$ cat src/rtl/stream_mux_rr_pkg.sv
// Shared constants and state encoding for the stream_mux_rr slice.
// Round-robin arbitration is built only when RR_MODE_EN is defined.
package stream_mux_pkg;
   localparam logic MODE_FIXED = 1'b0;
   localparam logic MODE_RR    = 1'b1;

   typedef enum logic {
      ST_EMPTY = 1'b0,
      ST_FULL  = 1'b1
   } out_state_e;
endpackage

$ cat src/rtl/stream_mux_rr_if.sv
// Bundle of the N-to-1 stream handshake: per-channel inputs, select/mode and the output stream.
interface stream_mux_rr_if #(
   parameter int N_CH  = 7,
   parameter int WIDTH = 8,
   parameter int SEL_W = $clog2(N_CH)
) ();
   logic [N_CH*WIDTH-1:0] in_data;
   logic [N_CH-1:0]       in_valid;
   logic [N_CH-1:0]       in_ready;
   logic [SEL_W-1:0]      sel;
   logic                  mode;
   logic [WIDTH-1:0]      out_data;
   logic [SEL_W-1:0]      out_ch;
   logic                  out_valid;
   logic                  out_ready;

   modport slave (
      input  in_data, in_valid, sel, mode, out_ready,
      output in_ready, out_data, out_ch, out_valid
   );

   modport master (
      output in_data, in_valid, sel, mode, out_ready,
      input  in_ready, out_data, out_ch, out_valid
   );
endinterface

$ cat src/rtl/stream_mux_rr_rr_pick.sv
// Rotating-priority picker: first requester after 'last', wrapping; purely combinational.
module rr_pick #(
   parameter int N_CH  = 7,
   parameter int SEL_W = $clog2(N_CH)
) (
   input  logic [N_CH-1:0]  req,
   input  logic [SEL_W-1:0] last,
   output logic [SEL_W-1:0] gnt_idx,
   output logic             gnt_any
);
   logic [SEL_W-1:0] k;

   // Walk from the farthest candidate to the nearest so the nearest requester wins.
   always_comb begin
      gnt_idx = '0;
      gnt_any = 1'b0;
      k       = '0;
      for (int i = N_CH; i >= 1; i--) begin
         k = SEL_W'((int'(last) + i) % N_CH);
         if (req[k]) begin
            gnt_idx = k;
            gnt_any = 1'b1;
         end
      end
   end
endmodule

$ cat src/rtl/stream_mux_rr.sv
// N-to-1 valid/ready stream mux with a 1-deep registered output; fixed select or
// round-robin (RR_MODE_EN) channel choice.
module stream_mux_rr
   import stream_mux_pkg::*;
#(
   parameter int N_CH  = 7,
   parameter int WIDTH = 8,
   parameter int SEL_W = $clog2(N_CH)
) (
   input logic            clk,
   input logic            reset,
   stream_mux_rr_if.slave bus
);
   logic [N_CH-1:0][WIDTH-1:0] in_data_w;
   logic [N_CH-1:0]            in_ready_w;
   out_state_e                 state_q, state_d;
   logic [WIDTH-1:0]           out_data_q, out_data_d;
   logic [SEL_W-1:0]           out_ch_q, out_ch_d;
   logic [SEL_W-1:0]           fix_idx, gnt_idx;
   logic                       gnt_vld, load, xfer;

   assign in_data_w = bus.in_data;
   assign load      = (state_q == ST_EMPTY) || bus.out_ready;
   // Out-of-range selects fall back to channel 0.
   assign fix_idx   = ({1'b0, bus.sel} < (SEL_W+1)'(N_CH)) ? bus.sel : '0;

`ifdef RR_MODE_EN
   logic [SEL_W-1:0] last_q, rr_idx;
   logic             rr_any, rr_on;

   rr_pick #(.N_CH(N_CH), .SEL_W(SEL_W)) u_pick (
      .req     (bus.in_valid),
      .last    (last_q),
      .gnt_idx (rr_idx),
      .gnt_any (rr_any)
   );

   assign rr_on   = (bus.mode == MODE_RR);
   assign gnt_idx = rr_on ? rr_idx : fix_idx;
   assign gnt_vld = rr_on ? rr_any : bus.in_valid[fix_idx];

   always_ff @(posedge clk or posedge reset) begin
      if (reset)              last_q <= SEL_W'(N_CH-1);
      else if (xfer && rr_on) last_q <= gnt_idx;
   end
`else
   logic unused_mode;
   assign unused_mode = bus.mode;
   assign gnt_idx     = fix_idx;
   assign gnt_vld     = bus.in_valid[fix_idx];
`endif

   assign xfer = load && gnt_vld && !reset;

   always_comb begin
      in_ready_w = '0;
      if (xfer) in_ready_w[gnt_idx] = 1'b1;
   end

   always_comb begin
      state_d    = state_q;
      out_data_d = out_data_q;
      out_ch_d   = out_ch_q;
      if (xfer) begin
         state_d    = ST_FULL;
         out_data_d = in_data_w[gnt_idx];
         out_ch_d   = gnt_idx;
      end else if (load) begin
         state_d    = ST_EMPTY;
      end
   end

   always_ff @(posedge clk or posedge reset) begin
      if (reset) begin
         state_q    <= ST_EMPTY;
         out_data_q <= '0;
         out_ch_q   <= '0;
      end else begin
         state_q    <= state_d;
         out_data_q <= out_data_d;
         out_ch_q   <= out_ch_d;
      end
   end

   assign bus.in_ready  = in_ready_w;
   assign bus.out_data  = out_data_q;
   assign bus.out_ch    = out_ch_q;
   assign bus.out_valid = (state_q == ST_FULL);
endmodule

$ cat src/flat_wrapper.sv
// flat-port wrapper written by rule: the top's interface ports become plain ports
module stream_mux_rr_flat import stream_mux_pkg::*;
#(
   parameter int N_CH  = 7,
   parameter int WIDTH = 8,
   parameter int SEL_W = $clog2(N_CH)
)
  (clk, reset, bus_in_data, bus_in_valid, bus_sel, bus_mode, bus_out_ready, bus_in_ready, bus_out_data, bus_out_ch, bus_out_valid);
  stream_mux_rr_if #(.N_CH(N_CH), .WIDTH(WIDTH), .SEL_W(SEL_W)) bus_i ();
  input logic clk;
  input logic reset;
  input wire logic [$bits(bus_i.in_data)-1:0] bus_in_data;
  input wire logic [$bits(bus_i.in_valid)-1:0] bus_in_valid;
  input wire logic [$bits(bus_i.sel)-1:0] bus_sel;
  input wire logic [$bits(bus_i.mode)-1:0] bus_mode;
  input wire logic [$bits(bus_i.out_ready)-1:0] bus_out_ready;
  output wire logic [$bits(bus_i.in_ready)-1:0] bus_in_ready;
  output wire logic [$bits(bus_i.out_data)-1:0] bus_out_data;
  output wire logic [$bits(bus_i.out_ch)-1:0] bus_out_ch;
  output wire logic [$bits(bus_i.out_valid)-1:0] bus_out_valid;
  assign bus_i.in_data = bus_in_data;
  assign bus_i.in_valid = bus_in_valid;
  assign bus_i.sel = bus_sel;
  assign bus_i.mode = bus_mode;
  assign bus_i.out_ready = bus_out_ready;
  assign bus_in_ready = bus_i.in_ready;
  assign bus_out_data = bus_i.out_data;
  assign bus_out_ch = bus_i.out_ch;
  assign bus_out_valid = bus_i.out_valid;
  stream_mux_rr #(.N_CH(N_CH), .WIDTH(WIDTH), .SEL_W(SEL_W)) u_core (.clk(clk), .reset(reset), .bus(bus_i));
endmodule
$ cat config.mk
export PLATFORM = asap7
export DESIGN_NAME = stream_mux_rr_flat
export DESIGN_NICKNAME = d
export VERILOG_FILES = /design/src/rtl/stream_mux_rr_pkg.sv /design/src/rtl/stream_mux_rr_if.sv /design/src/rtl/stream_mux_rr_rr_pick.sv /design/src/rtl/stream_mux_rr.sv /design/src/flat_wrapper.sv
export SDC_FILE = /design/constraint.sdc
export NUM_CORES = 1
export LEC_CHECK = 0
export ABC_CLOCK_PERIOD_IN_PS = 170
export BUFFER_PORTS_ARGS = -buffer_cell BUFx2_ASAP7_75t_R
export CAP_MARGIN = 25
export CORE_MARGIN = 3
export CORE_UTILIZATION = 47
export CORNER = BC
export DETAILED_ROUTE_END_ITERATION = 8
export GPL_TIMING_DRIVEN = 0
export PLACE_DENSITY = 0.84
export SLEW_MARGIN = 20
export SYNTH_ARGS = -nofsm -noshare
export SYNTH_HDL_FRONTEND = slang
export SYNTH_SLANG_ARGS = --single-unit
$ cat constraint.sdc
# times in ps, capacitances in fF
create_clock -name clk -period 170 [get_ports clk]
set_clock_uncertainty 5 [all_clocks]
set_input_delay 0 -clock clk [delete_from_list [all_inputs] [get_ports clk]]
set_output_delay 0 -clock clk [all_outputs]
set_load 5 [all_outputs]
$ cat asap7_excerpts/config.mk
# Excerpt of asap7/config.mk
# A value set with ?= is a default, which the design's own settings replace.
export DONT_USE_CELLS          = *x1p*_ASAP7* *xp*_ASAP7*
export DONT_USE_CELLS          += SDF* ICG*
export IO_PLACER_H             ?= M4
export IO_PLACER_V             ?= M5
export MIN_ROUTING_LAYER       ?= M2
export MIN_CLK_ROUTING_LAYER   ?= M4
export MAX_ROUTING_LAYER       ?= M7
$ cat asap7_excerpts/tech.lef
# Excerpt of asap7/lef/asap7_tech_1x_201209.lef
LAYER M1
  TYPE ROUTING ;
  DIRECTION VERTICAL ;
  PITCH 0.036 ;
  WIDTH 0.018 ;
END M1
LAYER M2
  TYPE ROUTING ;
  DIRECTION HORIZONTAL ;
  WIDTH 0.018 ;
  PITCH 0.045 0.036 ;
END M2
LAYER M3
  TYPE ROUTING ;
  DIRECTION VERTICAL ;
  PITCH 0.036 ;
  WIDTH 0.018 ;
END M3
LAYER M4
  TYPE ROUTING ;
  DIRECTION HORIZONTAL ;
  PITCH 0.048 ;
  WIDTH 0.024 ;
END M4
LAYER M5
  TYPE ROUTING ;
  DIRECTION VERTICAL ;
  PITCH 0.048 ;
  WIDTH 0.024 ;
END M5
LAYER M6
  TYPE ROUTING ;
  DIRECTION HORIZONTAL ;
  PITCH 0.064 ;
  WIDTH 0.032 ;
END M6
LAYER M7
  TYPE ROUTING ;
  DIRECTION VERTICAL ;
  PITCH 0.064 ;
  WIDTH 0.032 ;
  TYPE ROUTING ;
  DIRECTION VERTICAL ;
END M7
# Excerpt of asap7/lef/asap7sc7p5t_28_R_1x_220121a.lef
SITE asap7sc7p5t
  CLASS CORE ;
  SIZE 0.054 BY 0.270 ;
END asap7sc7p5t
$ cat asap7_excerpts/setRC.tcl
# Excerpt of asap7/setRC.tcl
# kohm/um and fF/um, for estimates until the routed wires are extracted.
set_layer_rc -layer M2 -resistance 4.62311E-02 -capacitance 1.84542E-01
set_layer_rc -layer M3 -resistance 3.63251E-02 -capacitance 1.53955E-01
set_layer_rc -layer M4 -resistance 2.03083E-02 -capacitance 1.89434E-01
set_layer_rc -layer M5 -resistance 1.93005E-02 -capacitance 1.71593E-01
set_layer_rc -layer M6 -resistance 1.18619E-02 -capacitance 1.76146E-01
set_layer_rc -layer M7 -resistance 1.25311E-02 -capacitance 1.47030E-01
set_wire_rc -signal -resistance 3.23151E-02 -capacitance 1.73323E-01
set_wire_rc -clock -resistance 5.13971E-02 -capacitance 1.44549E-01
$ cat asap7_excerpts/cells.lib
/* An excerpt, not the whole library; the values are those that the flow read. It holds, for a
   selection of cell families, the type with the most instances after synthesis of run 1. It also
   covers part of the worst setup path after layout of run 1. Some of that path's arcs have their
   delay table, with only the index points near the path's slews and loads. Where several tables fit
   an arc's edges, the slowest sets its delay; tables that set no delay on this path are left out.
   Further tables are examples, with their first few index points only. All files have the units and
   conditions of the first. Everything else is left out. */
/* asap7/lib/NLDM/asap7sc7p5t_AO_RVT_FF_nldm_211120.lib.gz */
library (asap7sc7p5t_AO_RVT_FF_nldm_211120) {
  delay_model : table_lookup;
  capacitive_load_unit (1,ff);
  leakage_power_unit : "1pW";
  time_unit : "1ps";
  voltage_unit : "1V";
  nom_temperature : 0;
  nom_voltage : 0.77;
  operating_conditions (PVT_0P77V_0C) {
    process : 1;
    temperature : 0;
    voltage : 0.77;
  }
  power_lut_template (power_template_7x7_x1) {
    variable_1 : input_transition_time;
    variable_2 : total_output_net_capacitance;
  }
  cell (AO21x1_ASAP7_75t_R) {
    area : 0.08748;
    leakage_power () {
      value : 82.0151;
    }
    pin (Y) {
      direction : output;
      function : "(A1 * A2) + (B)";
      max_capacitance : 46.08;
      internal_power () {
        related_pin : "B";
        when : "(!A1 * !A2)";
        rise_power (power_template_7x7_x1) {
          index_1 ("5, 10, 20");
          index_2 ("0.72, 1.44, 2.88");
          values ( \
            "0.124563, 0.130423, 0.135505", \
            "0.118582, 0.123404, 0.128664", \
            "0.11508, 0.119451, 0.125006" \
          );
        }
      }
    }
    pin (A1) {
      direction : input;
      capacitance : 0.620008;
      rise_capacitance : 0.620008;
      fall_capacitance : 0.611597;
    }
    pin (A2) {
      direction : input;
      capacitance : 0.634173;
      rise_capacitance : 0.634173;
      fall_capacitance : 0.634001;
    }
    pin (B) {
      direction : input;
      capacitance : 0.634463;
      rise_capacitance : 0.626818;
      fall_capacitance : 0.634463;
    }
  }
}
/* asap7/lib/NLDM/asap7sc7p5t_INVBUF_RVT_FF_nldm_220122.lib.gz */
library (asap7sc7p5t_INVBUF_RVT_FF_nldm_211120) {
  lu_table_template (delay_template_7x7_x1) {
    variable_1 : input_net_transition;
    variable_2 : total_output_net_capacitance;
  }
  cell (BUFx3_ASAP7_75t_R) {
    area : 0.08748;
    pin (Y) {
      direction : output;
      function : "A";
      max_capacitance : 92.16;
      timing () {
        related_pin : "A";
        timing_sense : positive_unate;
        timing_type : combinational;
        cell_rise (delay_template_7x7_x1) {
          index_1 ("10, 20");
          index_2 ("2.88, 5.76, 11.52");
          values ( \
            "14.7776, 17.6644, 22.9715", \
            "17.495, 20.3944, 25.6585" \
          );
        }
      }
    }
    pin (A) {
      direction : input;
      capacitance : 0.693513;
      rise_capacitance : 0.693366;
      fall_capacitance : 0.693513;
    }
  }
  cell (INVx1_ASAP7_75t_R) {
    area : 0.04374;
    leakage_power () {
      value : 32.6162;
    }
    pin (Y) {
      direction : output;
      function : "!A";
      max_capacitance : 46.08;
    }
    pin (A) {
      direction : input;
      capacitance : 0.683716;
      rise_capacitance : 0.683678;
      fall_capacitance : 0.683716;
    }
  }
}
/* asap7/lib/NLDM/asap7sc7p5t_OA_RVT_FF_nldm_211120.lib.gz */
library (asap7sc7p5t_OA_RVT_FF_nldm_211120) {
  lu_table_template (delay_template_7x7_x1) {
    variable_1 : input_net_transition;
    variable_2 : total_output_net_capacitance;
  }
  cell (OA211x2_ASAP7_75t_R) {
    area : 0.11664;
    pin (Y) {
      direction : output;
      function : "(A1 * B * C) + (A2 * B * C)";
      max_capacitance : 92.16;
      timing () {
        related_pin : "B";
        timing_sense : positive_unate;
        timing_type : combinational;
        when : "(A1 * !A2 * C)";
        cell_rise (delay_template_7x7_x1) {
          index_1 ("5, 10, 20");
          index_2 ("2.88, 5.76, 11.52");
          values ( \
            "22.859, 27.6357, 35.9594", \
            "23.8775, 28.6563, 36.9866", \
            "26.0131, 30.7879, 39.1017" \
          );
        }
      }
    }
    pin (A1) {
      direction : input;
      capacitance : 0.541166;
      rise_capacitance : 0.536639;
      fall_capacitance : 0.541166;
    }
    pin (A2) {
      direction : input;
      capacitance : 0.570419;
      rise_capacitance : 0.570067;
      fall_capacitance : 0.570419;
    }
    pin (B) {
      direction : input;
      capacitance : 0.437017;
      rise_capacitance : 0.437017;
      fall_capacitance : 0.430291;
    }
    pin (C) {
      direction : input;
      capacitance : 0.447261;
      rise_capacitance : 0.447261;
      fall_capacitance : 0.439142;
    }
  }
  cell (OA21x2_ASAP7_75t_R) {
    area : 0.10206;
    pin (Y) {
      direction : output;
      function : "(A1 * B) + (A2 * B)";
      max_capacitance : 92.16;
      timing () {
        related_pin : "A2";
        timing_sense : positive_unate;
        timing_type : combinational;
        cell_rise (delay_template_7x7_x1) {
          index_1 ("5, 10, 20");
          index_2 ("1.44, 2.88");
          values ( \
            "15.2143, 17.7537", \
            "16.5926, 19.1316", \
            "19.3188, 21.8512" \
          );
        }
      }
    }
    pin (A1) {
      direction : input;
      capacitance : 0.618357;
      rise_capacitance : 0.61012;
      fall_capacitance : 0.618357;
    }
    pin (A2) {
      direction : input;
      capacitance : 0.64849;
      rise_capacitance : 0.64849;
      fall_capacitance : 0.648421;
    }
    pin (B) {
      direction : input;
      capacitance : 0.636321;
      rise_capacitance : 0.636321;
      fall_capacitance : 0.629252;
    }
  }
  cell (OAI21x1_ASAP7_75t_R) {
    area : 0.11664;
    leakage_power () {
      value : 91.5746;
    }
    pin (Y) {
      direction : output;
      function : "(!A1 * !A2) + (!B)";
      max_capacitance : 46.08;
    }
    pin (A1) {
      direction : input;
      capacitance : 1.23921;
      rise_capacitance : 1.23921;
      fall_capacitance : 1.22492;
    }
    pin (A2) {
      direction : input;
      capacitance : 1.07892;
      rise_capacitance : 1.07761;
      fall_capacitance : 1.07892;
    }
    pin (B) {
      direction : input;
      capacitance : 1.37889;
      rise_capacitance : 1.37827;
      fall_capacitance : 1.37889;
    }
  }
}
/* asap7/lib/NLDM/asap7sc7p5t_SIMPLE_RVT_FF_nldm_211120.lib.gz */
library (asap7sc7p5t_SIMPLE_RVT_FF_nldm_250407) {
  lu_table_template (delay_template_7x7) {
    variable_1 : input_net_transition;
    variable_2 : total_output_net_capacitance;
  }
  cell (AND2x2_ASAP7_75t_R) {
    area : 0.08748;
    cell_leakage_power : 91.3895;
    leakage_power () {
      value : 91.3895;
    }
    pin (Y) {
      direction : output;
      function : "(A * B)";
      max_capacitance : 92.16;
    }
    pin (A) {
      direction : input;
      capacitance : 0.565527;
      rise_capacitance : 0.565527;
      fall_capacitance : 0.554236;
    }
    pin (B) {
      direction : input;
      capacitance : 0.577011;
      rise_capacitance : 0.576139;
      fall_capacitance : 0.577011;
    }
  }
  cell (AND2x4_ASAP7_75t_R) {
    area : 0.1458;
    pin (Y) {
      direction : output;
      function : "(A * B)";
      max_capacitance : 184.32;
      timing () {
        related_pin : "A";
        timing_sense : positive_unate;
        timing_type : combinational;
        cell_rise (delay_template_7x7) {
          index_1 ("20, 40, 80");
          index_2 ("2.88, 5.76, 11.52");
          values ( \
            "16.8354, 19.3491, 23.6948", \
            "19.2631, 21.8257, 26.2379", \
            "22.5092, 25.1424, 29.6168" \
          );
        }
      }
    }
    pin (A) {
      direction : input;
      capacitance : 1.12829;
      rise_capacitance : 1.12829;
      fall_capacitance : 1.10568;
    }
    pin (B) {
      direction : input;
      capacitance : 1.0873;
      rise_capacitance : 1.08537;
      fall_capacitance : 1.0873;
    }
  }
  cell (AND4x1_ASAP7_75t_R) {
    area : 0.10206;
    pin (Y) {
      direction : output;
      function : "(A * B * C * D)";
      max_capacitance : 46.08;
      timing () {
        related_pin : "D";
        timing_sense : positive_unate;
        timing_type : combinational;
        cell_rise (delay_template_7x7) {
          index_1 ("5, 10, 20");
          index_2 ("0.72, 1.44");
          values ( \
            "21.5407, 24.4278", \
            "22.1376, 25.022", \
            "23.1777, 26.0617" \
          );
        }
      }
    }
    pin (A) {
      direction : input;
      capacitance : 0.65759;
      rise_capacitance : 0.656388;
      fall_capacitance : 0.65759;
    }
    pin (B) {
      direction : input;
      capacitance : 0.613859;
      rise_capacitance : 0.613859;
      fall_capacitance : 0.603316;
    }
    pin (C) {
      direction : input;
      capacitance : 0.612111;
      rise_capacitance : 0.612111;
      fall_capacitance : 0.600632;
    }
    pin (D) {
      direction : input;
      capacitance : 0.630056;
      rise_capacitance : 0.630056;
      fall_capacitance : 0.617848;
    }
  }
}
/* asap7/lib/NLDM/asap7sc7p5t_SEQ_RVT_FF_nldm_220123.lib */
library (asap7sc7p5t_SEQ_RVT_FF_nldm_220123) {
  lu_table_template (delay_template_7x7) {
    variable_1 : input_net_transition;
    variable_2 : total_output_net_capacitance;
  }
  power_lut_template (passive_power_template_7x1) {
    variable_1 : input_transition_time;
  }
  cell (DFFASRHQNx1_ASAP7_75t_R) {
    area : 0.37908;
    leakage_power () {
      value : 190.671;
    }
    pin (QN) {
      direction : output;
      function : "IQN";
      max_capacitance : 46.08;
      timing () {
        related_pin : "CLK";
        timing_sense : non_unate;
        timing_type : rising_edge;
        cell_rise (delay_template_7x7) {
          index_1 ("10, 20");
          index_2 ("1.44, 2.88");
          values ( \
            "42.001, 47.8334", \
            "44.7092, 50.5411" \
          );
        }
      }
    }
    pin (CLK) {
      direction : input;
      capacitance : 0.503152;
      rise_capacitance : 0.503152;
      fall_capacitance : 0.502958;
      internal_power () {
        when : "(!D * !RESETN * !SETN * !QN)";
        rise_power (passive_power_template_7x1) {
          index_1 ("5, 10");
          values ( \
            "0.3345, 0.32966" \
          );
        }
      }
    }
    pin (D) {
      direction : input;
      capacitance : 0.623429;
      rise_capacitance : 0.623429;
      fall_capacitance : 0.620511;
    }
    pin (RESETN) {
      direction : input;
      capacitance : 0.802909;
      rise_capacitance : 0.802909;
      fall_capacitance : 0.800303;
    }
    pin (SETN) {
      direction : input;
      capacitance : 1.16446;
      rise_capacitance : 1.16211;
      fall_capacitance : 1.16446;
    }
    ff (IQN,IQNN) {
      clear : "!SETN";
      clocked_on : "CLK";
      next_state : "!D";
      preset : "!RESETN";
    }
  }
}
# After elaboration in Yosys (flattened, before gate mapping)
# Cells that the tools add are included.
# op_classes
n_lt_le_gt_ge	3
n_mux	10
bitwise_logic	1
reduce_logical	6
# op_table
cell	n
8-bit binary-select mux with 3-bit select	1
8-bit 2-to-1 mux	1
7-bit 2-to-1 mux	1
3-bit by 4-bit less-than comparator with 1-bit output, second input constant	1
1-bit 2-to-1 mux	4
1-bit binary-select mux with 3-bit select	1
1-bit demux with 3-bit select	1
3-bit by 1-bit >= comparator with 1-bit output, second input constant	1
1-bit logical AND	3
3-bit less-than comparator, second input constant	1
3-bit 2-to-1 mux	1
2-bit nonzero test	1
1-bit logical NOT	1
1-bit logical OR	1
1-bit NOT	1
# word_totals
register_bits	12
output_inout_bits	19
elab_cells	23

# Logic depth before layout (Yosys ltp)
# Gate-level depths: netlist of run 1.
# depth
word_depth	7
depth_mapped	7
mapped_depth_nobuf	5

# Worst setup path before layout of run 1
# No wires, ideal clock.
# synth_timing
path_kind	reg2reg
from	register u_core.state_q (netlist: u_core.bus.out_valid)
to	register u_core.out_data_q[0] (netlist: u_core.bus.out_data[0])
setup_time_ps	15.1
t_arrival_ps	139.8
required_time_ps	149.9
path_slack_ps	10.1
stages_incl_launch_ff	6
n_path_buf	1
cell_sequence	DFFASRHQNx1 -> OA21x2 -> OA211x2 -> BUFx3 -> AO21x1 -> OAI21x1
# synth_via
elab_chain_len	4
# synth_lines
item	line_no	text
from (decl)	stream_mux_rr.sv:16	out_state_e state_q, state_d;
from (signal assigned)	stream_mux_rr.sv:79	state_q <= state_d;
1-bit NOT	stream_mux_rr.sv:23	assign load = (state_q == ST_EMPTY) || bus.out_ready;
1-bit logical OR	stream_mux_rr.sv:23	
1-bit logical AND (2 in series)	stream_mux_rr.sv:53	assign xfer = load && gnt_vld && !reset;
to (signal assigned)	stream_mux_rr.sv:80	out_data_q <= out_data_d;
to (decl)	stream_mux_rr.sv:17	logic [WIDTH-1:0] out_data_q, out_data_d;
# No other way between the ends.
# A chain may end at the register's enable or synchronous reset.

# Worst setup path after layout of run 1
# layout_timing
from	register u_core.state_q (netlist: u_core.bus.out_valid)
to	output bus_in_ready[4]
# layout_via
elab_chain_len	5
# layout_lines
item	line_no	text
1-bit NOT	stream_mux_rr.sv:23	
1-bit logical OR	stream_mux_rr.sv:23	
1-bit logical AND (2 in series)	stream_mux_rr.sv:53	
7-bit 2-to-1 mux	stream_mux_rr.sv:57	if (xfer) in_ready_w[gnt_idx] = 1'b1;
to (decl)	flat_wrapper.sv:17	output wire logic [$bits(bus_i.in_ready)-1:0] bus_in_ready;
# No other way between the ends.

# The excerpt's cells in the synthesized netlist of run 1
# synth_cell_usage
cell	n	total_area_um2
AO21x1	25	2.187
INVx1	23	1.006
AND2x2	15	1.312
AND4x1	13	1.327
DFFASRHQNx1	12	4.549
OAI21x1	12	1.400
BUFx3	5	0.437
AND2x4	1	0.146
OA211x2	1	0.117
OA21x2	1	0.102
other types (14)	72	7.771
all cells	180	20.354

# Worst setup path after layout of run 1, arc by arc
# Extracted parasitics: loads include the wires, and delays are computed at the effective capacitance, not at the whole load.
# layout_launch
path_kind	reg2out
launch_clk_at_ps	29.4
# layout_arcs
cell	arc	edge_in_out	wire_delay_in_ps	in_slew_ps	output_load_fF	arc_delay_ps	t_out_ps
DFFASRHQNx1	CLK -> QN	rise -> rise	0.0	14.1	1.68	44.0	73.5
OA21x2	A2 -> Y	rise -> rise	0.2	20.0	0.56	17.8	91.4
OA211x2	B -> Y	rise -> rise	0.0	6.2	4.92	26.3	117.8
AND2x4	A -> Y	rise -> rise	0.4	21.0	3.44	17.4	135.6
AND4x1	D -> Y	rise -> rise	0.2	9.4	1.06	23.4	159.2
BUFx3	A -> Y	rise -> rise	0.1	12.7	6.14	18.1	177.4
# layout_path_end
t_arrival_ps	178.8
required_time_ps	165.0
path_slack_ps	-13.8

==> results.txt, run 1 <==
----------------------------------------------------
[Critical path]
  End of the worst register-to-register path ... u_core.bus.out_data[2]
  Largest fanout on the critical path ... 5
  CP Launch Type ... register
  Element type at the critical path end ... output port
  Required time at the worst-slack endpoint ... 165 ps
  WP data arrival ... 179 ps
  Register-to-register path setup slack ... -12 ps
  Logic depth of the worst register-to-register path ... 7
  Reg-to-reg critical path startpoint ... u_core.bus.out_valid
  Kind of critical path ... register to output port

[Detailed routing]
  Routed M4 length ... 131 µm
  Post-detailed-routing wire length ... 789 µm
  Routed wl M3 ... 306 µm
  DRC violations left ... 0
  Initial drt markers ... 38
  Mean number of vias per cell ... 6.34
  DRT Pass-1 Iters ... 4
  Total number of vias ... 2257
  Length of routed wiring on M2 ... 253 µm
  WL/cell ... 2.22 µm
  Remaining antenna violation count ... 0

[Timing]
  Highest clock rate ... 5440 MHz
  Unrepaired setup endpoints after global routing ... yes
  Time the final worst path needs with I/O delays and setup ... 184 ps
  Worst Slack Setup Final ... -13.8 ps
  Transition time at the pin with the least slew margin ... 44.7 ps
  Final Hold Vio Count ... 0
  Headroom to the max-slew limit ... 0.860
  Number of setup violations in the final report ... 11
  Count of final max-slew check failures ... 0
  Final period util ... 1.08

[Layout]
  Most common cell after layout, fill and taps aside ... BUFx2
  Share of layout cells above drive strength 1 ... 0.519
  Final standard cell utilization of the core ... 0.780
  Commonest cells after routing, fill and taps aside ... BUFx2 (112), AO21x1 (25), INVx1 (23), BUFx3 (14), AND2x2 (14)
  Net count of the finished layout ... 382
  Antenna diodes ... 0
  Layout Cell Area excl Fill ... 31.7 µm²
  Layout Area Growth over Synthesis ... 55.6%

[Min path]
  Cell count of the worst hold path ... 5
  HP Class ... primary input to register
  Terminating pin of the worst hold path ... u_core.bus.out_valid
  Launch instance of the worst min-delay path ... bus_out_ready

[Place]
  Final weighted congestion in routability-driven placement ... 0.531
  I/O Buffers ... 86
  Pre-CTS setup slack ... 1.68 ps
  DP Area ... 28.4 µm²
  Dpl hpwl ... 645 µm

[Flow run]
  Count of max-cap constraint violations ... 0

[GRT]
  Wire length of the first global-routing pass ... 1.13 mm
  Number of global-route vias before repair ... 2169
  Overall track demand over capacity in global routing ... 0.0564
  Gr busiest metal ... M2
  M4 track demand over resource ... 0.0436
  M2 global-route usage ... 0.102
  Largest net degree at the start of global routing ... 13
  M3 usage ... 0.0915
  Residual overflow from global routing ... 0

[Synth]
  Share of the synthesized area in the top cell type ... 0.223
  Synthesized cell area ... 20.4 µm²
  Synthesized instance count ... 180
  Synth warnings ... 1
  Leading post-synthesis cells by cell area ... DFFASRHQNx1 (22%), AO21x1 (11%), AO32x1 (7.4%)
  Flop and latch count out of synthesis ... 12
  Cell type with the highest aggregate area in the netlist ... DFFASRHQNx1
  Mean instance size in the synthesized netlist ... 0.113 µm²
  Part of the Yosys area used for sequential elements ... 0.223
  Distinct cells, synth ... 24

[Die]
  Die Ht ... 12.6 µm
  Overall die width ... 12.6 µm
  Die Area ... 158 µm²
  Core area ... 40.6 µm²
  Count of boundary I/O pins ... 89
  Number of rows created at floorplan ... 23
  Initial standard-cell utilization of the core ... 0.502

[Clocking]
  Clock edge transition at the registers on the reported setup and hold paths ... 14 ps
  Number of sinks driven by the clock tree ... 12
  CTS tree ... done
  Worst-case clock buffer depth ... 2
  Count of H-tree levels built during CTS ... 1
  CTS root buf ... BUFx2
  Number of buffers inserted during clock tree synthesis ... 3
  Source-to-sink clock delay at the later pin of the worst-skew pair ... 29 ps

[Pwr]
  Total chip power ... 0.552 mW
  Pwr dens ... 17400 nW/µm²
  IR drop worst, VDD ... 8.89 mV
  Leakage power ... 18.2 nW

[Run status]
  Run status ... complete, but fails checks
  Violated checks ... setup timing

----------------------------------------------------
==> critical path: stages (launching register included) <==
cell,delay [ps]
DFFASRHQNx1,44
OA21x2,18
OA211x2,26
AND2x4,17
AND4x1,23
BUFx3,18
==> stage by stage <==
step | hold WS [ps] | instances | TNS (ps)
floorplan | -9.34 | 191 | 0
global placement | 3.66 | 323 | 0
detailed placement | 4.14 | 323 | 0
CTS | 4.08 | 352 | -99.1
global route | 3.98 | 356 | -192
finish | 5.77 | 356 | -110
==> routing by layer <==
metal | vias to the layer above | share of wire
M1 | 893 | -
M2 | 1149 | 0.32
M3 | 172 | 0.39
M4 | 43 | 0.17
M5 | 0 | 0.12
M6 | 0 | 0
M7 | - | 0
==> state kept, by name, summed over array words and instances (netlist names) <==
name                  flops
u_core.bus.out_data       8
u_core.bus.out_ch         3
u_core.bus.out_valid      1
==> cell usage after synthesis <==
master and n:
OR2x2 2, BUFx3 5, OA211x2 1, INVx1 23
TIEHIx1 1, AND2x2 15, AO22x1 1, AO32x1 13
OAI21x1 12, AND2x4 1, NAND2x1 12, AO222x2 1
AOI22x1 8, AND4x1 13, OR3x1 5, BUFx2 8
OA21x2 1, NAND2x2 1, AOI21x1 10, AND3x1 4
AO21x1 25, BUFx6f 5, DFFASRHQNx1 12, AO21x2 1
==> layout make-up <==
| class | count | area (µm²) |
|---|---|---|
| plain buffers | 18 | 1.92 |
| flip-flops and latches | 12 | 4.55 |
| well taps | 46 | 1.34 |
| tie cells | 12 | 0.525 |
| inverters | 23 | 1.01 |
| fillers | 218 | 8.91 |
| clock buffers | 3 | 0.219 |
| multi-input cells | 126 | 13.1 |
| repair buffers | 116 | 9.03 |
==> cell families (layout without fill, tap and decap cells) <==
logic type,after synthesis,in the layout,synth area share
and+or+nand+nor,53,53,0.243
other,1,12,0.00215
AOI/OAI and AO/OA,73,73,0.396
DFF,12,12,0.223
buffers and inverters,41,160,0.135
==> where the power goes <==
group | internal [mW] | switching, mW | total, mW
Combinational | 0.168 | 0.179 | 0.347
Clock | 0.0238 | 0.0325 | 0.0563
Sequential | 0.132 | 0.0167 | 0.149
Total | 0.324 | 0.228 | 0.552
==> timing repair <==
action	4_1_cts	5_1_grt
endpoints found under the setup margin	8	19
setup buffers	3	5
endpoints found under the hold margin	22	0
resized for setup	15	6
pin swaps	3	5
gates cloned	1	0
hold buffers	22	0
==> how the worst max path moves through the flow <==
stage / endpoint / slack, ps / start / cells after the start
floorplan: u_core.bus.out_data[0] / 10 / u_core.bus.out_valid / 5
global placement: bus_in_ready[6] / 2 / reset / 7
detailed placement: bus_in_ready[6] / 2 / reset / 7
CTS: bus_in_ready[4] / -15 / u_core.bus.out_valid / 5
global route: bus_in_ready[0] / -20 / u_core.bus.out_valid / 6
finish: bus_in_ready[4] / -14 / u_core.bus.out_valid / 5
(Power assumes the default switching activity.)
==> run 2: changes to the inputs <==
--- a/config.mk
+++ b/config.mk
@@ -5,11 +5,12 @@
 export SDC_FILE = /design/constraint.sdc
 export NUM_CORES = 1
 export LEC_CHECK = 0
+export ABC_AREA = 1
 export ABC_CLOCK_PERIOD_IN_PS = 170
 export BUFFER_PORTS_ARGS = -buffer_cell BUFx2_ASAP7_75t_R
 export CAP_MARGIN = 25
 export CORE_MARGIN = 3
-export CORE_UTILIZATION = 47
+export CORE_UTILIZATION = 50
 export CORNER = BC
 export DETAILED_ROUTE_END_ITERATION = 8
 export GPL_TIMING_DRIVEN = 0
==> results.txt, run 2 <==
----------------------------------------------------
[Run status]
  Run status ... complete, but fails checks
  Violated checks ... setup timing

[Layout]
  Share of layout cells above drive strength 1 ... 0.372
  Number of flip-flops under the largest register name ... 8
  Number of fill cells in the layout ... 337
  Most common cell after layout, fill and taps aside ... BUFx2
  Fin cells ... 418
  Final standard cell utilization of the core ... 0.716
  FF/Latch Area ... 4.55 µm²
  Commonest cells after routing, fill and taps aside ... BUFx2 (104), OAI21x1 (47), INVx1 (44), AOI21x1 (39)
  Antenna diodes ... 0
  Net count of the finished layout ... 437
  Multi-input combinational cell area ... 17.9 µm²
  Layout Area Growth over Synthesis ... 36.1%

[Critical path]
  Delay contributed by the slowest stage of the critical path ... 44 ps
  Element type at the critical path end ... output port
  Cell-by-cell trace of the critical path ... OA21x2 -> INVx2 -> AOI21x1 -> NAND2x2 -> NOR3x1 -> BUFx3
  CP Launch Type ... register
  CP max stage cell ... DFFASRHQNx1
  Cell type group with the largest total delay on the critical path ... flip-flops
  Kind of critical path ... register to output port
  Buffers and inverters on the worst path ... 2
  Largest fanout on the critical path ... 8
  WP data arrival ... 171 ps
  Required time at the worst-slack endpoint ... 165 ps

[Timing]
  Number of setup violations in the final report ... 6
  Total negative slack for setup checks ... -31.1 ps
  Final Hold Vio Count ... 0
  Final period util ... 1.03
  Unrepaired setup endpoints after global routing ... yes
  Headroom to the max-slew limit ... 0.848
  Worst Slack Setup Final ... -5.50 ps
  Highest clock rate ... 5700 MHz
  Count of final max-slew check failures ... 0
  Time the final worst path needs with I/O delays and setup ... 176 ps
  Transition time at the pin with the least slew margin ... 48.6 ps

[GRT]
  Overall track demand over capacity in global routing ... 0.0541
  Residual overflow from global routing ... 0
  Largest net degree at the start of global routing ... 13
  Wire length of the first global-routing pass ... 1.23 mm
  Number of global-route vias before repair ... 2398

[Die]
  Die Area ... 178 µm²
  Number of rows created at floorplan ... 26
  Initial standard-cell utilization of the core ... 0.526
  Core area ... 51.2 µm²
  Count of boundary I/O pins ... 89
  Overall die width ... 13.3 µm
  Die Ht ... 13.3 µm

[Synth]
  Top cell types by occurrence after synthesis ... OAI21x1 (47), INVx1 (45), AOI21x1 (39)
  Share of the synthesized area in the top cell type ... 0.204
  Main synth FF type ... DFFASRHQNx1
  Synth warnings ... 1
  Count leader, synth ... OAI21x1
  Leading post-synthesis cells by cell area ... OAI21x1 (20%), AOI21x1 (17%), DFFASRHQNx1 (17%)
  Post-synthesis share of cell area spent on full adders, half adders and majority gates ... 0
  Flop and latch count out of synthesis ... 12
  Compound-Gate Fraction of Synth Area ... 0.445
  XOR/XNOR share of the synthesized area ... 0
  Mean instance size in the synthesized netlist ... 0.108 µm²
  Cell type with the highest aggregate area in the netlist ... OAI21x1
  Distinct cells, synth ... 22
  Synthesized cell area ... 26.9 µm²
  Simple-gate share of the synthesized area ... 0.219
  Part of the Yosys area used for sequential elements ... 0.169
  Synthesized instance count ... 250
  Share of synthesized flip-flops with an asynchronous set or reset ... 1.00
  Combinational family with the most area after synthesis ... compound AO/OA/AOI/OAI gates

[Detailed routing]
  WL/cell ... 1.89 µm
  Remaining antenna violation count ... 0
  Post-detailed-routing wire length ... 790 µm
  Initial drt markers ... 53
  Routed wl M3 ... 314 µm
  Mean number of vias per cell ... 5.84
  DRT Pass-1 Iters ... 3
  Routed M4 length ... 152 µm
  Total number of vias ... 2443
  DRC violations left ... 0
  Length of routed wiring on M2 ... 230 µm
  Uppermost routed layer ... M5

[Clocking]
  CTS root buf ... BUFx2
  Source-to-sink clock delay at the later pin of the worst-skew pair ... 30 ps
  Number of buffers inserted during clock tree synthesis ... 3
  CTS tree ... done
  Clock edge transition at the registers on the reported setup and hold paths ... 15 ps
  Count of H-tree levels built during CTS ... 1
  Number of sinks driven by the clock tree ... 12
  Worst-case clock buffer depth ... 2

[Pwr]
  Pwr dens ... 16300 nW/µm²
  Leakage power ... 18.4 nW
  Total chip power ... 0.597 mW
  IR drop worst, VDD ... 3.10 mV

[Flow run]
  Count of max-cap constraint violations ... 0

[Place]
  Dpl hpwl ... 706 µm
  Pre-CTS setup slack ... -4.03 ps
  # placed instances ... 397
  I/O Buffers ... 84
  Final weighted congestion in routability-driven placement ... 0.513

[Min path]
  HP Class ... primary input to register

----------------------------------------------------
run 2: cell count changes after synthesis, sizes merged, moves of 10 or more:
cell / before / now
AO32: 13 / 0
INV: 23 / 49
AOI21: 10 / 39
OAI21: 12 / 47
AND4: 13 / 0
NOR2: 0 / 21
AND2: 16 / 2
NAND2: 13 / 23
run 2: logic make-up after synthesis:
kind of cell           Yosys count
DFF                             12
buffers and inverters           69
other                            1
AOI/OAI and AO/OA              107
and+or+nand+nor                 61
run 2: layer usage:
layer | track usage | vias to the layer above
M4 | 0.0523 | 59
M5 | 0.0367 | 0
M6 | 0 | 0
M2 | 0.0890 | 1209
M1 | - | 1022
M3 | 0.0927 | 153
M7 | 0 | -
run 2: metrics by stage:
stage	area (µm²)	hold slack, ps
floorplan	27.4	-9.38
global placement	35.1	3.47
detailed placement	35.1	3.88
CTS	36.6	2.60
global route	36.7	3.84
finish	36.7	3.38
run 2: where the power goes:
group          internal, mW  switching [mW]
Clock                0.0499          0.0333
Sequential            0.126         0.00822
Combinational         0.146           0.234
Total                 0.322           0.275
run 2: final cells by class:
class,count,share of cell area
flip-flops and latches,12,0.124
multi-input cells,168,0.488
repair buffers,102,0.207
well taps,52,0.0414
plain buffers,19,0.0529
tie cells,12,0.0143
clock buffers,4,0.0107
inverters,49,0.0621
run 2: tightest hold or removal path: stages:
cell	delay [ps]
BUFx2	12
OAI21x1	6
AOI21x1	9
OAI21x1	10
OAI21x1	9
OAI21x1	5
run 2: path summary, 6_finish.rpt:
kind	from	end	slack (ps)	depth (start not counted)
worst max-delay path	u_core.bus.out_valid	bus_in_ready[2]	-6	6
worst min-delay path	bus_in_valid[4]	u_core.bus.out_ch[1]	3	6
worst max register to register	u_core.bus.out_valid	u_core.bus.out_data[0]	0.7	6
worst min register to register	u_core.bus.out_ch[0]	u_core.bus.out_ch[0]	40	3
max in group asynchronous	reset	u_core.bus.out_data[1]	140	5
min in group asynchronous	reset	u_core.bus.out_valid	7	5
run 2: what timing repair did:
action | CTS | global route
endpoints found under the setup margin | 16 | 13
setup buffers | 3 | 1
pin swaps | 2 | 3
gates resized for setup | 7 | 0
hold endpoints to repair | 21 | 0
hold buffers | 14 | 0
==> run 3: changes to the inputs <==
--- a/config.mk
+++ b/config.mk
@@ -9,13 +9,14 @@
 export ABC_CLOCK_PERIOD_IN_PS = 170
 export BUFFER_PORTS_ARGS = -buffer_cell BUFx2_ASAP7_75t_R
 export CAP_MARGIN = 25
+export CORE_ASPECT_RATIO = 1.75
 export CORE_MARGIN = 3
 export CORE_UTILIZATION = 50
 export CORNER = BC
 export DETAILED_ROUTE_END_ITERATION = 8
 export GPL_TIMING_DRIVEN = 0
 export PLACE_DENSITY = 0.84
-export SLEW_MARGIN = 20
+export SLEW_MARGIN = 10
 export SYNTH_ARGS = -nofsm -noshare
 export SYNTH_HDL_FRONTEND = slang
 export SYNTH_SLANG_ARGS = --single-unit
==> results.txt, run 3 (synthesis gave the netlist of run 2 again) <==
----------------------------------------------------
[Timing]
  Headroom to the max-slew limit ... 0.843
  Total negative slack for setup checks ... -39.0 ps
  Time the final worst path needs with I/O delays and setup ... 178 ps
  Worst Slack Setup Final ... -7.62 ps
  Transition time at the pin with the least slew margin ... 50.2 ps
  Highest clock rate ... 5630 MHz
  Final Hold Vio Count ... 0
  Unrepaired setup endpoints after global routing ... yes
  Number of setup violations in the final report ... 6
  Count of final max-slew check failures ... 0
  Final period util ... 1.04

[GRT]
  Number of global-route vias before repair ... 2496
  Overall track demand over capacity in global routing ... 0.0525
  Residual overflow from global routing ... 0
  Wire length of the first global-routing pass ... 1.21 mm
  Largest net degree at the start of global routing ... 13

[Flow run]
  Count of max-cap constraint violations ... 0

[Clocking]
  Source-to-sink clock delay at the later pin of the worst-skew pair ... 29 ps
  Count of H-tree levels built during CTS ... 1
  Number of buffers inserted during clock tree synthesis ... 3
  Number of sinks driven by the clock tree ... 12
  CTS tree ... done
  CTS root buf ... BUFx2
  Worst-case clock buffer depth ... 2
  Clock edge transition at the registers on the reported setup and hold paths ... 14 ps

[Layout]
  Most common cell after layout, fill and taps aside ... BUFx2
  Fin cells ... 435
  Commonest cells after routing, fill and taps aside ... BUFx2 (103), OAI21x1 (47), INVx1 (44), AOI21x1 (39)
  Number of flip-flops under the largest register name ... 8
  Net count of the finished layout ... 437
  Share of layout cells above drive strength 1 ... 0.370
  Number of fill cells in the layout ... 323
  Layout Area Growth over Synthesis ... 38.1%
  Antenna diodes ... 0

[Die]
  Die Ht ... 15.7 µm
  Overall die width ... 11.5 µm
  Die Area ... 181 µm²
  Initial standard-cell utilization of the core ... 0.517
  Count of boundary I/O pins ... 89
  Core area ... 52.1 µm²
  Number of rows created at floorplan ... 35

[Critical path]
  Element type at the critical path end ... output port
  Required time at the worst-slack endpoint ... 165 ps
  CP Launch Type ... register
  WP data arrival ... 173 ps
  Kind of critical path ... register to output port
  Register-to-register path setup slack ... 5 ps
  Logic depth of the worst register-to-register path ... 7
  Capturing element of the worst setup path ... bus_in_ready[2]
  Largest fanout on the critical path ... 8
  Worst setup path start ... u_core.bus.out_valid
  Reg-to-reg critical path startpoint ... u_core.bus.out_valid
  End of the worst register-to-register path ... u_core.bus.out_valid

[Run status]
  Run status ... complete, but fails checks
  Violated checks ... setup timing

[Detailed routing]
  DRT Pass-1 Iters ... 2
  Length of routed wiring on M2 ... 199 µm
  Mean number of vias per cell ... 5.56
  Initial drt markers ... 14
  WL/cell ... 1.80 µm
  Uppermost routed layer ... M5
  Routed wl M3 ... 348 µm
  Routed M4 length ... 123 µm
  Remaining antenna violation count ... 0
  DRC violations left ... 0
  Post-detailed-routing wire length ... 785 µm
  Total number of vias ... 2417

[Pwr]
  IR drop worst, VDD ... 8.40 mV
  Leakage power ... 18.5 nW
  Pwr dens ... 15400 nW/µm²
  Total chip power ... 0.573 mW

[Place]
  Final weighted congestion in routability-driven placement ... 0.492
  I/O Buffers ... 84
  Dpl hpwl ... 725 µm
  # placed instances ... 415

[Min path]
  HP Class ... primary input to register

----------------------------------------------------
==> run 3: worst min-delay path by stage <==
stage	from	to	slack, ps	cells past startpoint
after CTS	bus_in_valid[1]	u_core.bus.out_ch[1]	3	6
after floorplan	bus_out_ready	u_core.bus.out_valid	-9	1
after detailed placement	bus_out_ready	u_core.bus.out_valid	4	2
after global placement	bus_out_ready	u_core.bus.out_valid	4	2
final	bus_in_valid[4]	u_core.bus.out_ch[1]	4	6
after global routing	bus_in_valid[1]	u_core.bus.out_ch[1]	4	6
==> run 3: where the power goes <==
group	total [mW]	switching (mW)	internal (mW)	leakage (nW)
combinational	0.385	0.235	0.150	17.1
clock	0.0534	0.0296	0.0238	0.130
sequential	0.134	0.00815	0.126	1.34
total	0.573	0.273	0.300	18.5
==> run 3: final cells by class <==
cell class | instances | area [µm²] | area share
buffer | 20 | 2.20 | 0.0592
clock buffer | 3 | 0.219 | 0.00588
inverter | 49 | 2.27 | 0.0612
multi-input combinational | 168 | 17.9 | 0.481
sequential | 12 | 4.55 | 0.122
tap | 70 | 2.04 | 0.0549
tie | 12 | 0.525 | 0.0141
timing repair buffer | 101 | 7.51 | 0.202
==> run 3: repair_timing <==
item	4_1_cts	5_1_grt
pin swaps	2	2
endpoints found under the hold margin	21	0
hold buffers	14	0
setup endpoints to repair	16	6
resized for setup	7	1
setup buffers	3	0
==> run 3: critical path, stage by stage, from the launching register on <==
cell,delay [ps]
DFFASRHQNx1,44
OA21x2,22
INVx2,6
AOI21x1,10
NAND2x2,25
NOR3x1,13
BUFx3,20
==> run 3: layer usage <==
layer / track usage / vias up
M1: - / 1021
M2: 0.0780 / 1200
M3: 0.0994 / 129
M4: 0.0415 / 67
M5: 0.0420 / 0
M6: 0 / 0
M7: 0 / -
==> run 3: per-stage QoR <==
stage / util / hold WS [ps] / setup slack, ps / cell area [µm²]
final: 0.715 / 4.31 / -7.62 / 37.2
after global routing: 0.715 / 3.88 / -13.1 / 37.2
after CTS: 0.714 / 3.33 / -8.80 / 37.2
after detailed placement: 0.683 / 3.85 / -5.31 / 35.6
after global placement: 0.683 / 3.56 / -3.75 / 35.6
after floorplan: - / -9.38 / 8.53 / 27.4
